[src/rtl/display_scan_pkg.sv]
// display_scan_pkg: constants and the BCD-to-7-segment table shared by the
// clock controller and the display scan stage.
package display_scan_pkg;

   localparam int DIGITS = 4;
   localparam int SEG_W  = 8;
   localparam int DP_BIT = 7;

   typedef logic [SEG_W-1:0] seg_t;

   // All segments dark, decimal point included (1 = lit).
   localparam seg_t BLANK_PAT = 8'h00;

   // Segment patterns for digits 0..9: bit0 = a ... bit6 = g, bit7 = dp.
   localparam seg_t SEG_TABLE [0:9] = '{
      8'h3F, 8'h06, 8'h5B, 8'h4F, 8'h66,
      8'h6D, 8'h7D, 8'h07, 8'h7F, 8'h6F
   };

   // Convert one BCD digit to its segment pattern; non-decimal codes go dark.
   function automatic seg_t bcd_to_seg(input logic [3:0] bcd);
      seg_t pat;
      if (bcd <= 4'd9) begin
         pat = SEG_TABLE[bcd];
      end else begin
         pat = BLANK_PAT;
      end
      return pat;
   endfunction

endpackage

[src/rtl/display_scan_scan_timer.sv]
// display_scan_scan_timer (scan_timer): free-running digit-slot timer.
// scan_cnt walks 0..SCAN_DIV-1 inside each slot, dig_idx selects the digit,
// blank marks the dead-time cycles at the start of every slot and
// round_done pulses on the last cycle of digit 3's slot.
module display_scan_scan_timer #(
   parameter  int SCAN_DIV = 4096,
   parameter  int BLANK    = 2,
   localparam int CNT_W    = (SCAN_DIV > 1) ? $clog2(SCAN_DIV) : 1
)(
   input  logic             clk,
   input  logic             reset,
   output logic [CNT_W-1:0] scan_cnt,
   output logic [1:0]       dig_idx,
   output logic             blank,
   output logic             round_done
);

   logic wrap_s;

   // Decode slot wrap, the dead-time window and the end of a full scan round.
   always_comb begin
      wrap_s     = (scan_cnt == CNT_W'(SCAN_DIV - 1));
      blank      = (scan_cnt < CNT_W'(BLANK));
      round_done = wrap_s && (dig_idx == 2'd3);
   end

   // Advance the in-slot counter and step to the next digit on each wrap.
   always_ff @(posedge clk) begin
      if (reset) begin
         scan_cnt <= CNT_W'(0);
         dig_idx  <= 2'd0;
      end else if (wrap_s) begin
         scan_cnt <= CNT_W'(0);
         dig_idx  <= dig_idx + 2'd1;
      end else begin
         scan_cnt <= scan_cnt + CNT_W'(1);
         dig_idx  <= dig_idx;
      end
   end

endmodule

[src/rtl/display_scan.sv]
// display_scan: takes 4-byte segment frames from the controller's display
// stream, commits each complete frame atomically to a shadow buffer and
// multiplexes it onto a 4-digit 7-segment display with dead-time blanking.
// Optional feature: define DISPLAY_BLINK_EN to drive digit 1's decimal point
// as a blinking colon instead of taking it from the data.
module display_scan
   import display_scan_pkg::*;
#(
   parameter int SCAN_DIV       = 4096,
   parameter int BLANK          = 2,
   parameter int TIMEOUT        = 65535,
   parameter int SEG_ACTIVE_LOW = 1,
   parameter int DIG_ACTIVE_LOW = 1,
   parameter int BLINK_DIV      = 128
)(
   input  logic              clk,
   input  logic              reset,
   input  logic              control_display_valid,
   input  logic [SEG_W-1:0]  control_display_data,
   output logic              control_display_ready,
   output logic [SEG_W-1:0]  seg,
   output logic [DIGITS-1:0] dig
);

   localparam int CNT_W  = (SCAN_DIV > 1) ? $clog2(SCAN_DIV) : 1;
   localparam int IDLE_W = $clog2(TIMEOUT + 1);

   // XOR masks that turn a "1 = lit/active" value into pin polarity.
   localparam logic [SEG_W-1:0]  SEG_OFF = (SEG_ACTIVE_LOW != 0) ? 8'hFF : 8'h00;
   localparam logic [DIGITS-1:0] DIG_OFF = (DIG_ACTIVE_LOW != 0) ? 4'hF : 4'h0;

   // Write side
   logic [1:0]        wr_ptr_r;
   logic [IDLE_W-1:0] idle_cnt_r;
   logic [SEG_W-1:0]  stage_r  [0:2];
   logic [SEG_W-1:0]  shadow_r [0:DIGITS-1];
   logic              accept_s;
   logic              timeout_s;
   logic              commit_s;
   logic [1:0]        slot_s;

   // Scan side
   logic [CNT_W-1:0]  scan_cnt_s;
   logic [1:0]        dig_idx_s;
   logic              blank_s;
   logic              round_done_s;
   logic [SEG_W-1:0]  disp_r;
   logic [SEG_W-1:0]  disp_next_s;
   logic [SEG_W-1:0]  pattern_s;
   logic [SEG_W-1:0]  seg_next_s;
   logic [DIGITS-1:0] dig_next_s;

   display_scan_scan_timer #(
      .SCAN_DIV (SCAN_DIV),
      .BLANK    (BLANK)
   ) u_scan_timer (
      .clk        (clk),
      .reset      (reset),
      .scan_cnt   (scan_cnt_s),
      .dig_idx    (dig_idx_s),
      .blank      (blank_s),
      .round_done (round_done_s)
   );

   // Decode byte acceptance, partial-frame timeout and the target staging slot.
   // A timeout in the same cycle as a byte discards the partial frame first,
   // so that byte becomes slot 0 of a fresh frame.
   always_comb begin
      accept_s  = control_display_valid && control_display_ready;
      timeout_s = (wr_ptr_r != 2'd0) && (idle_cnt_r == IDLE_W'(TIMEOUT));
      if (timeout_s) begin
         slot_s = 2'd0;
      end else begin
         slot_s = wr_ptr_r;
      end
      commit_s  = accept_s && (slot_s == 2'd3);
   end

   // Frame assembly: staging writes, write pointer and idle counter.
   always_ff @(posedge clk) begin
      if (reset) begin
         wr_ptr_r   <= 2'd0;
         idle_cnt_r <= IDLE_W'(0);
         stage_r[0] <= BLANK_PAT;
         stage_r[1] <= BLANK_PAT;
         stage_r[2] <= BLANK_PAT;
      end else if (accept_s) begin
         wr_ptr_r   <= slot_s + 2'd1;
         idle_cnt_r <= IDLE_W'(0);
         case (slot_s)
            2'd0:    stage_r[0] <= control_display_data;
            2'd1:    stage_r[1] <= control_display_data;
            2'd2:    stage_r[2] <= control_display_data;
            default: stage_r[0] <= stage_r[0]; // slot 3 goes straight to shadow
         endcase
      end else if (timeout_s) begin
         wr_ptr_r   <= 2'd0;
         idle_cnt_r <= IDLE_W'(0);
      end else if (wr_ptr_r != 2'd0) begin
         idle_cnt_r <= idle_cnt_r + IDLE_W'(1);
      end else begin
         idle_cnt_r <= IDLE_W'(0);
      end
   end

   // Shadow buffer: the whole frame lands in one edge when byte 3 arrives.
   always_ff @(posedge clk) begin
      if (reset) begin
         for (int i = 0; i < DIGITS; i++) begin
            shadow_r[i] <= BLANK_PAT;
         end
      end else if (commit_s) begin
         shadow_r[0] <= stage_r[0];
         shadow_r[1] <= stage_r[1];
         shadow_r[2] <= stage_r[2];
         shadow_r[3] <= control_display_data;
      end else begin
         for (int i = 0; i < DIGITS; i++) begin
            shadow_r[i] <= shadow_r[i];
         end
      end
   end

`ifdef DISPLAY_BLINK_EN
   localparam int RND_W = (BLINK_DIV > 1) ? $clog2(BLINK_DIV) : 1;

   logic [RND_W-1:0] round_cnt_r;
   logic             blink_ph_r;

   // Count completed scan rounds and flip the colon phase every BLINK_DIV rounds.
   always_ff @(posedge clk) begin
      if (reset) begin
         round_cnt_r <= RND_W'(0);
         blink_ph_r  <= 1'b0;
      end else if (round_done_s) begin
         if (round_cnt_r == RND_W'(BLINK_DIV - 1)) begin
            round_cnt_r <= RND_W'(0);
            blink_ph_r  <= ~blink_ph_r;
         end else begin
            round_cnt_r <= round_cnt_r + RND_W'(1);
            blink_ph_r  <= blink_ph_r;
         end
      end else begin
         round_cnt_r <= round_cnt_r;
         blink_ph_r  <= blink_ph_r;
      end
   end
`else
   logic blink_unused_s;
   assign blink_unused_s = round_done_s & (BLINK_DIV > 0);
`endif

   // Pick the pattern for the current slot and build the next pin values.
   // disp_r reloads at the slot start, so a commit never alters a digit mid-slot.
   always_comb begin
      if (scan_cnt_s == CNT_W'(0)) begin
         disp_next_s = shadow_r[dig_idx_s];
      end else begin
         disp_next_s = disp_r;
      end
      pattern_s = disp_next_s;
`ifdef DISPLAY_BLINK_EN
      if (dig_idx_s == 2'd1) begin
         pattern_s[DP_BIT] = blink_ph_r;
      end else begin
         pattern_s[DP_BIT] = disp_next_s[DP_BIT];
      end
`endif
      if (blank_s) begin
         seg_next_s = BLANK_PAT;
         dig_next_s = 4'b0000;
      end else begin
         seg_next_s = pattern_s;
         dig_next_s = 4'b0001 << dig_idx_s;
      end
   end

   // Registered pin drive with polarity applied, plus the ready flag.
   always_ff @(posedge clk) begin
      if (reset) begin
         seg                   <= SEG_OFF;
         dig                   <= DIG_OFF;
         disp_r                <= BLANK_PAT;
         control_display_ready <= 1'b0;
      end else begin
         seg                   <= seg_next_s ^ SEG_OFF;
         dig                   <= dig_next_s ^ DIG_OFF;
         disp_r                <= disp_next_s;
         control_display_ready <= 1'b1;
      end
   end

endmodule
[config.mk]
export PLATFORM = ihp-sg13g2
export DESIGN_NAME = display_scan
export DESIGN_NICKNAME = d
export VERILOG_FILES = /design/src/rtl/display_scan_pkg.sv /design/src/rtl/display_scan_scan_timer.sv /design/src/rtl/display_scan.sv
export SDC_FILE = /design/constraint.sdc
export NUM_CORES = 1
export LEC_CHECK = 0
export ABC_AREA = 1
export BUFFER_PORTS_ARGS = -buffer_cell sg13g2_buf_4
export CAP_MARGIN = 20
export CORE_ASPECT_RATIO = 1.1
export CORE_MARGIN = 17
export CORE_UTILIZATION = 60
export DETAILED_ROUTE_END_ITERATION = 8
export GPL_TIMING_DRIVEN = 0
export MAX_ROUTING_LAYER = Metal4
export PLACE_DENSITY = 0.79
export SYNTH_ARGS = -nofsm -noshare
export SYNTH_HDL_FRONTEND = slang
export SYNTH_SLANG_ARGS = --single-unit
[constraint.sdc]
create_clock -name clk -period 2 [get_ports clk]
set_input_delay 0.3 -clock clk [delete_from_list [all_inputs] [get_ports clk]]
set_output_delay 0.3 -clock clk [all_outputs]
set_load 0.1 [all_outputs]
==> results of run 1 <==
==> per-layer routing <==
layer   vias up  wire, um
Metal1     2217         -
Metal2     2032     10200
Metal3      221      7120
Metal4        0      1380
Metal5        -         0
==> cell usage after synthesis <==
master,instances
buf_4,3
a21oi_1,22
buf_8,1
nand4_1,31
buf_1,16
mux2_1,8
nor3_2,6
tiehi,1
or2_1,1
nand2_1,95
o21ai_1,25
buf_2,3
a22oi_1,9
dfrbpq_1,111
nor2b_1,5
nand2b_1,8
nor3_1,25
nor2_2,4
nor2_1,33
inv_1,55
nand2_2,5
nand3_1,46
nor4_1,2
inv_2,1
==> worst max-delay path, cell delays in order (launching register included) <==
cell,delay (ns)
dfrbpq_2,0.19
nand2_2,0.06
nor3_2,0.15
nand3_1,0.19
buf_1,0.12
buf_1,0.07
buf_1,0.07
buf_1,0.06
buf_1,0.06
buf_1,0.06
buf_1,0.07
buf_1,0.08
buf_1,0.07
buf_1,0.07
buf_1,0.07
buf_1,0.07
buf_1,0.06
buf_1,0.06
buf_1,0.06
buf_1,0.06
buf_2,0.08
inv_2,0.04
nor2_2,0.03
nor3_2,0.09
==> through the flow <==
stage	total power, mW	utilization [%]	TNS [ns]	setup WS [ns]	instance area [um2]
finish	4.35	81.9	-0.0721	-0.0721	11800
global route	4.46	81.9	-4.55	-0.172	11800
CTS	4.33	76.0	0	0.00280	11000
detailed placement	3.22	70.7	-6.69	-0.277	10200
global placement	3.21	69.4	0	0.0839	10000
floorplan	3.16	-	0	0.362	9690
==> sequential cells by signal, indices dropped and copies added (netlist names), named ones only <==
register,count
stage_r,24
dig,4
control_display_ready,1
u_scan_timer.dig_idx,2
idle_cnt_r,16
shadow_r,32
seg,8
u_scan_timer.scan_cnt,12
disp_r,8
wr_ptr_r,2
==> what timing repair did <==
item,CTS,global route
setup endpoints to repair,57,71
setup buffers,35,52
pin swaps,18,27
resized for setup,23,93
==> path summary, 6_finish.rpt <==
path / startpoint / to / cells past startpoint
setup / recovery: idle_cnt_r[0] / idle_cnt_r[6] / 23
hold / removal: reset / wr_ptr_r[1] / 2
setup reg to reg: idle_cnt_r[0] / idle_cnt_r[6] / 23
hold reg to reg: disp_r[1] / seg[1] / 1
==> where the power goes <==
part	switching, mW	internal (mW)	total (mW)
clock network	0.517	0.606	1.12
registers	0.0164	3.01	3.03
logic	0.136	0.0630	0.199
total	0.670	3.68	4.35
==> area by class of cell <==
cell class	count	area, um2
fillers	495	2620
repair buffers	125	1420
multi-input cells	325	3140
flip-flops and latches	111	5440
clock inverters	1	5.44
inverters	56	308
plain buffers	22	296
clock buffers	17	392
tie cells	111	806
==> cells by family (layout without fill, tap and decap cells) <==
logic type	after synthesis	in the layout	share of synthesized area (%)
compound gates	56	56	5.90
buf+inv	79	221	5.82
flops	111	111	61.2
mux	8	8	1.63
other cells	1	111	0.0817
simple gates	261	261	25.4
==> impl_metrics.env, run 1 <==
export IMPL_status="complete, but fails checks"
export IMPL_max_slew_margin_rel_pct=87.4
export IMPL_rrSetupSlack_ns=-0.07
export IMPL_htreeDepth=4
export IMPL_final_cell_mix="111 x tiehi, 109 x dfrbpq_1, 96 x buf_1"
export IMPL_grt_ovfl_total=0
export IMPL_gp_congestion=0.603
export IMPL_worst_pin_slew_ns=0.316
export IMPL_cp_end_kind="flip-flop"
export IMPL_synth_area_top_cells="dfrbpq_1 61%, nand2_1 7.8%, nand3_1 4.7%, nand4_1 3.8%, inv_1 3.4%"
export IMPL_synth_area_leader_cell="dfrbpq_1"
export IMPL_initial_utilization_pct=61.6
export IMPL_max_freq_mhz=483
export IMPL_ys_seq_elements=111
export IMPL_detail_route_drc_violations=0
export IMPL_rows=33
export IMPL_cts_tree="done"
export IMPL_top_usage_layer="Metal2"
export IMPL_worstSetupPathType="reg -> reg"
export IMPL_leakage_nw=258
export IMPL_die_area_um2=24300
export IMPL_first_pass_iters=4
export IMPL_gr_usage_metal2_pct=25.6
export IMPL_pin_count=24
export IMPL_p_per_area_nw_per_um2=368
export IMPL_instances_no_fill=768
export IMPL_hold_ws_ns=0.127
export IMPL_grt_metal4_usage_pct=0.259
export IMPL_ctsLongestPathBuffers=2
export IMPL_grt_pass1_vias=4112
export IMPL_start_kind="flip-flop"
export IMPL_diodes=0
export IMPL_dp_hpwl_um=12000
export IMPL_clkSlewWorstSetupHoldPaths_ns=0.04
export IMPL_cp_required_ns=2.21
export IMPL_finalNetCount=780
export IMPL_drive_gt1_share_pct=19.0
export IMPL_port_buffers=23
export IMPL_drt_iter0_drc=348
export IMPL_die_y_um=162
export IMPL_routed_wl_um=18700
export IMPL_numCtsBuffers=17
export IMPL_fanout_violations=1
export IMPL_synth_top_cell_area_share_pct=61.2
export IMPL_synth_cells=516
export IMPL_ir_drop_uv=6030
export IMPL_fin_crit_ns=2.07
export IMPL_area_growth_pct=32.9
export IMPL_grt_max_degree=17
export IMPL_cts_sinks=111
export IMPL_hold_class="in -> reg"
export IMPL_hold_viol_final=0
export IMPL_final_period_utilization_pct=104
export IMPL_grtUsagemetal3_pct=13.4
export IMPL_crit_fanout=3
export IMPL_die_x_um=150
export IMPL_seq_area_frac_synth_pct=61.2
export IMPL_antenna_left=0
export IMPL_crit_arrival_ns=2.29
export IMPL_nWellTaps=0
export IMPL_cts_hold_buffers=0
export IMPL_viasPerCell=5.82
export IMPL_avgRoutedWirePerCell_um=24.4
export IMPL_grt_setup_unrepaired="true"
export IMPL_ys_types=24
export IMPL_maxCapViolCount=0
export IMPL_core_region_area_um2=14400
export IMPL_num_vias=4470
export IMPL_violations="max-fanout violations, negative setup slack"
export IMPL_antenna_found_initial=0
export IMPL_finalSetupViolCount=1
export IMPL_final_setup_worst_slack_ns=-0.0721
export IMPL_grt_pass1_wl_um=26000
export IMPL_grt_total_usage_pct=13.1
export IMPL_insertion_delay_ns=0.35
export IMPL_yosys_warnings=1
export IMPL_slew_violations=0
export IMPL_clock_tree_root_cell="buf_4"
export IMPL_synth_area_um2=8890
export IMPL_syn_avg_cell_area_um2=17.2
export IMPL_clock_skew_final_ns=0.00738
export IMPL_dpl_cell_count=675
export IMPL_mostFrequentLayoutCell="tiehi"
No activity file was read; power rests on OpenSTA's default activity.
==> run 2, diff against run 1 <==
--- a/config.mk
+++ b/config.mk
@@ -8,13 +8,14 @@
 export ABC_AREA = 1
 export BUFFER_PORTS_ARGS = -buffer_cell sg13g2_buf_4
 export CAP_MARGIN = 20
-export CORE_ASPECT_RATIO = 1.1
+export CORE_ASPECT_RATIO = 0.7
 export CORE_MARGIN = 17
 export CORE_UTILIZATION = 60
 export DETAILED_ROUTE_END_ITERATION = 8
 export GPL_TIMING_DRIVEN = 0
 export MAX_ROUTING_LAYER = Metal4
 export PLACE_DENSITY = 0.79
+export SLEW_MARGIN = 20
 export SYNTH_ARGS = -nofsm -noshare
 export SYNTH_HDL_FRONTEND = slang
 export SYNTH_SLANG_ARGS = --single-unit
==> impl_metrics.env, run 2 (same netlist as run 1, synthesis figures left out) <==
export IMPL_status="complete, but fails checks"
export IMPL_violations="max-fanout violations, negative setup slack"
export IMPL_grt_pass1_wl_um=34000
export IMPL_grt_ovfl_total=0
export IMPL_antenna_left=0
export IMPL_clkPwrFrac_pct=36.3
export IMPL_final_cell_mix="136 x buf_1, 111 x tiehi, 109 x dfrbpq_1"
export IMPL_ctsLongestPathBuffers=2
export IMPL_hold_viol_final=0
export IMPL_insertion_delay_ns=0.30
export IMPL_intPower_mw=4.29
export IMPL_cts_sinks=111
export IMPL_worst_pin_slew_ns=0.336
export IMPL_cp_end_kind="flip-flop"
export IMPL_fanout_violations=1
export IMPL_leakage_nw=220
export IMPL_hold_end="shadow_r[3][4]"
export IMPL_port_buffers=23
export IMPL_final_setup_worst_slack_ns=-0.289
export IMPL_worst_r2r_cell_count=17
export IMPL_mostFrequentLayoutCell="buf_1"
export IMPL_diodes=0
export IMPL_max_freq_mhz=437
export IMPL_regArea_um2=5440
export IMPL_initial_utilization_pct=62.4
export IMPL_grt_setup_unrepaired="true"
export IMPL_start_kind="flip-flop"
export IMPL_p_seq_share_pct=59.2
export IMPL_gp_congestion=0.592
export IMPL_instances_no_fill=818
export IMPL_die_area_um2=24400
export IMPL_cts_hold_buffers=0
export IMPL_clock_tree_root_cell="buf_8"
export IMPL_rrSetupSlack_ns=-0.29
export IMPL_regMostFlops="shadow_r"
export IMPL_swShare_pct=16.5
export IMPL_die_x_um=179
export IMPL_drive_gt1_share_pct=20.3
export IMPL_reg_largest_list="shadow_r (32), stage_r (24), idle_cnt_r (16)"
export IMPL_hold_class="in -> reg"
export IMPL_cp_required_ns=2.17
export IMPL_htreeDepth=4
export IMPL_fillerInstances=352
export IMPL_avgRoutedWirePerCell_um=33.5
export IMPL_rows=26
export IMPL_p_switching_uw=844
export IMPL_first_pass_iters=5
export IMPL_hold_depth=3
export IMPL_detail_route_drc_violations=0
export IMPL_worstHoldStart="control_display_data[4]"
export IMPL_drt_iter0_drc=806
export IMPL_pwr_share_comb_pct=4.5
export IMPL_multi_input_comb_area_um2=3180
export IMPL_r2r_start="idle_cnt_r[1]"
export IMPL_finalNetCount=830
export IMPL_clock_skew_final_ns=0.0119
export IMPL_largest_reg_flops=32
export IMPL_dp_worst_setup_slack_ns=-0.270
export IMPL_worstSetupPathType="reg -> reg"
export IMPL_nWellTaps=0
export IMPL_slew_violations=0
export IMPL_clkSlewWorstSetupHoldPaths_ns=0.03
export IMPL_r2r_end="stage_r[2][6]"
export IMPL_routed_wl_um=27400
export IMPL_dp_hpwl_um=12000
export IMPL_p_per_area_nw_per_um2=403
export IMPL_dpl_cell_count=675
export IMPL_ir_drop_uv=10100
export IMPL_numCtsBuffers=17
export IMPL_fin_crit_ns=2.29
export IMPL_antenna_found_initial=0
export IMPL_cts_tree="done"
export IMPL_crit_fanout=8
export IMPL_tns_ns=-12.14
export IMPL_utilization_pct=89.3
export IMPL_core_region_area_um2=14200
export IMPL_area_growth_pct=43.2
export IMPL_crit_arrival_ns=2.45
export IMPL_finalSetupViolCount=63
export IMPL_grt_max_degree=17
export IMPL_num_vias=5497
export IMPL_die_y_um=136
export IMPL_grt_pass1_vias=4844
export IMPL_final_period_utilization_pct=114
export IMPL_grt_total_usage_pct=17.6
export IMPL_maxCapViolCount=0
export IMPL_viasPerCell=6.72
export IMPL_pin_count=24
export IMPL_max_slew_margin_rel_pct=86.6
[run 2: cell types whose count changed in the layout (fill, tap and decap cells not counted), moves of 4 or more]
| cell | change |
|---|---|
| buf_1 | +40 |
| buf_16 | +20 |
| buf_8 | -17 |
| buf_2 | +5 |
| inv_1 | -4 |
| inv_2 | +4 |
| nor3_1 | -4 |
| nor3_2 | +4 |
[run 2: what timing repair did]
action / in CTS / in global routing
resized for setup: 20 / 122
setup buffers: 116 / 83
pin swaps: 16 / 39
endpoints found under the setup margin: 51 / 88
gates cloned: 0 / 0
[run 2: layout make-up]
class                           count  area share [%]
Buffer                             22            2.38
Clock buffer                       17            5.89
Clock inverter                      1          0.0428
Inverter                           56            2.48
Multi-Input combinational cell    325            25.0
Sequential cell                   111            42.8
Tie cell                          111            6.33
Timing Repair Buffer              175            15.1
[run 2: critical path, cell delays in order, from the launching register on]
cell	delay (ns)
dfrbpq_2	0.21
nand2_2	0.08
nor3_2	0.13
nand4_1	0.15
buf_2	0.12
nor3_2	0.10
nand4_1	0.25
nor3_2	0.15
nand3_1	0.10
buf_4	0.11
nand2_2	0.05
buf_4	0.13
inv_2	0.05
buf_4	0.11
nand2_2	0.05
nand2_2	0.13
buf_1	0.12
o21ai_1	0.10
[run 2: through the flow]
step	area, um2	power (mW)	hold slack, ns
2_1_floorplan	9690	3.16	0.255
6_report	12700	5.13	0.189
5_1_grt	12700	5.22	0.167
3_5_place_dp	10200	3.22	0.267
3_3_place_gp	10000	3.21	0.262
4_1_cts	11900	5.03	0.173
[run 2: how the worst max path moves through the flow]
stage | from | endpoint | cells after the start | slack [ns]
after CTS | idle_cnt_r[1] | idle_cnt_r[5] | 29 | -0.06
after detailed placement | idle_cnt_r[0] | stage_r[2][3] | 15 | -0.27
after global placement | idle_cnt_r[0] | stage_r[2][3] | 12 | 0.05
after floorplan | idle_cnt_r[0] | stage_r[0][0] | 13 | 0.36
after global routing | idle_cnt_r[2] | stage_r[2][5] | 16 | -0.38
final | idle_cnt_r[1] | stage_r[2][6] | 17 | -0.29
[run 2: power by group through the flow]
stage / registers (mW) / clock network (mW) / logic, mW
floorplan: 3.08 / 0 / 0.0838
global placement: 3.06 / 0 / 0.148
detailed placement: 3.06 / 0 / 0.164
CTS: 3.03 / 1.82 / 0.175
global route: 3.04 / 1.94 / 0.243
finish: 3.04 / 1.86 / 0.230
[run 2: layer usage]
layer   GRT usage, %  vias up  wire length, um
Metal5             -        -                0
Metal1             -     2310                -
Metal4          2.46        0             4430
Metal2          33.2     2615            12200
Metal3          17.1      572            10900
==> run 3, diff against run 2 <==
--- a/config.mk
+++ b/config.mk
@@ -11,6 +11,7 @@
 export CORE_ASPECT_RATIO = 0.7
 export CORE_MARGIN = 17
 export CORE_UTILIZATION = 60
+export CTS_BUF_LIST = sg13g2_buf_2
 export DETAILED_ROUTE_END_ITERATION = 8
 export GPL_TIMING_DRIVEN = 0
 export MAX_ROUTING_LAYER = Metal4
@@ -19,3 +20,4 @@
 export SYNTH_ARGS = -nofsm -noshare
 export SYNTH_HDL_FRONTEND = slang
 export SYNTH_SLANG_ARGS = --single-unit
+export TNS_END_PERCENT = 10
==> impl_metrics.env, run 3 (same netlist as run 1, synthesis figures left out) <==
export IMPL_status="complete, but fails checks"
export IMPL_violations="max-fanout violations, negative setup slack"
export IMPL_worstHoldStart="control_display_data[7]"
export IMPL_grt_pass1_wl_um=31300
export IMPL_numCtsBuffers=17
export IMPL_grt_max_degree=17
export IMPL_hold_end="shadow_r[3][7]"
export IMPL_detail_route_drc_violations=0
export IMPL_port_buffers=23
export IMPL_first_pass_iters=5
export IMPL_antenna_left=0
export IMPL_multi_input_comb_area_um2=3130
export IMPL_reg_largest_list="shadow_r (32), stage_r (24), idle_cnt_r (16)"
export IMPL_pin_count=24
export IMPL_ir_drop_uv=3640
export IMPL_initial_utilization_pct=62.4
export IMPL_final_setup_worst_slack_ns=-0.412
export IMPL_regMostFlops="shadow_r"
export IMPL_worstSetupPathType="reg -> reg"
export IMPL_area_growth_pct=36.8
export IMPL_start_kind="flip-flop"
export IMPL_grt_setup_unrepaired="true"
export IMPL_cts_hold_buffers=0
export IMPL_hold_class="in -> reg"
export IMPL_diodes=0
export IMPL_final_cell_mix="151 x buf_1, 111 x tiehi, 107 x dfrbpq_1"
export IMPL_cp_slowest_cell="dfrbpq_2"
export IMPL_num_vias=5352
export IMPL_r2r_start="idle_cnt_r[0]"
export IMPL_drive_gt1_share_pct=18.5
export IMPL_die_area_um2=24400
export IMPL_regArea_um2=5450
export IMPL_fin_crit_ns=2.41
export IMPL_drt_metal2_wl_um=11400
export IMPL_finalNetCount=849
export IMPL_worst_pin_slew_ns=0.305
export IMPL_antenna_found_initial=0
export IMPL_fillerInstances=431
export IMPL_max_freq_mhz=415
export IMPL_grt_ovfl_total=0
export IMPL_slew_violations=0
export IMPL_fin_area_um2=12200
export IMPL_core_region_area_um2=14200
export IMPL_cp_slowest_stage_delay_ns=0.24
export IMPL_clock_skew_final_ns=0.0365
export IMPL_die_x_um=179
export IMPL_cp_required_ns=2.23
export IMPL_grt_pass1_vias=4660
export IMPL_top_layer="Metal4"
export IMPL_rrSetupSlack_ns=-0.41
export IMPL_largest_reg_flops=32
export IMPL_insertion_delay_ns=0.37
export IMPL_route_metal3_wl_um=9670
export IMPL_cp_end_kind="flip-flop"
export IMPL_crit_top_cell="nor3_2"
export IMPL_crit_arrival_ns=2.65
export IMPL_drt_iter0_drc=793
export IMPL_wl_metal4_um=3900
export IMPL_routed_wl_um=25000
export IMPL_cts_tree="done"
export IMPL_die_y_um=136
export IMPL_cts_sinks=111
export IMPL_fanout_violations=1
export IMPL_ctsLongestPathBuffers=2
export IMPL_finalSetupViolCount=73
export IMPL_r2r_end="stage_r[1][0]"
export IMPL_rows=26
export IMPL_place_area_um2=10200
export IMPL_max_slew_margin_rel_pct=87.9
export IMPL_utilization_pct=85.3
export IMPL_mostFrequentLayoutCell="buf_1"
export IMPL_clock_tree_root_cell="buf_2"
export IMPL_worst_r2r_cell_count=14
export IMPL_dp_worst_setup_slack_ns=-0.270
export IMPL_worstPathCellList="nand2_2 -> nor3_2 -> buf_1 -> nand3_1 -> nor3_2 -> nand3_1 -> nor3_2 -> nand3_1 -> nor3_2 -> nor2b_2 -> buf_1 -> a21oi_2 -> nand4_1 -> nand2_2"
export IMPL_maxCapViolCount=0
export IMPL_dp_hpwl_um=12000
export IMPL_viasPerCell=6.39
export IMPL_htreeDepth=4
export IMPL_tns_ns=-20.36
export IMPL_nWellTaps=0
export IMPL_hold_depth=3
export IMPL_clkSlewWorstSetupHoldPaths_ns=0.11
export IMPL_crit_fanout=8
export IMPL_p_per_area_nw_per_um2=317
export IMPL_gp_congestion=0.592
export IMPL_avgRoutedWirePerCell_um=29.9
export IMPL_leakage_nw=227
export IMPL_finalPower_mw=3.86
export IMPL_hold_viol_final=0
export IMPL_grt_total_usage_pct=15.9
export IMPL_final_period_utilization_pct=121
run 3: repair_timing:
item / 4_1_cts / 5_1_grt
hold endpoints to repair: 0 / 0
gates resized for setup: 27 / 103
setup buffers: 112 / 95
pin swaps: 17 / 30
setup endpoints to repair: 51 / 88
run 3: layer usage:
layer | global-route usage (%) | vias to the layer above
Metal1 | - | 2336
Metal2 | 29.2 | 2478
Metal3 | 16.5 | 538
Metal4 | 1.89 | 0
Metal5 | - | -
run 3: worst max path at each step:
| stage | end | slack, ns | start | cells after the start |
|---|---|---|---|---|
| after CTS | idle_cnt_r[7] | -0.03 | idle_cnt_r[1] | 26 |
| after global routing | shadow_r[1][1] | -0.54 | idle_cnt_r[0] | 17 |
| final | stage_r[1][0] | -0.41 | idle_cnt_r[0] | 14 |
| after global placement | stage_r[2][3] | 0.05 | idle_cnt_r[0] | 12 |
| after detailed placement | stage_r[2][3] | -0.27 | idle_cnt_r[0] | 15 |
| after floorplan | stage_r[0][0] | 0.36 | idle_cnt_r[0] | 13 |
run 3: stage by stage:
step,cells,hold slack (ns)
6_report,837,0.118
4_1_cts,802,0.123
5_1_grt,837,0.0848
3_3_place_gp,649,0.262
2_1_floorplan,626,0.255
3_5_place_dp,675,0.267
run 3: cell type report:
class	count	share of cell area, %
Buffer	23	2.42
Clock buffer	17	1.27
Clock inverter	1	0.0448
Inverter	56	2.73
Multi-Input combinational cell	325	25.8
Sequential cell	111	44.8
Tie cell	111	6.63
Timing Repair Buffer	193	16.4
run 3: where the power goes:
group / internal [mW] / total [mW] / switching (mW)
Sequential: 2.97 / 2.99 / 0.0189
Clock: 0.169 / 0.635 / 0.466
Combinational: 0.0749 / 0.228 / 0.153
Total: 3.22 / 3.86 / 0.638
run 3: critical path, delay by kind of cell, from the launching register on:
kind,cells,cell delay (ns)
buffers and inverters,2,0.22
AND/OR/NAND/NOR,11,1.61
AO/OA/AOI/OAI,1,0.20
flip-flops,1,0.24
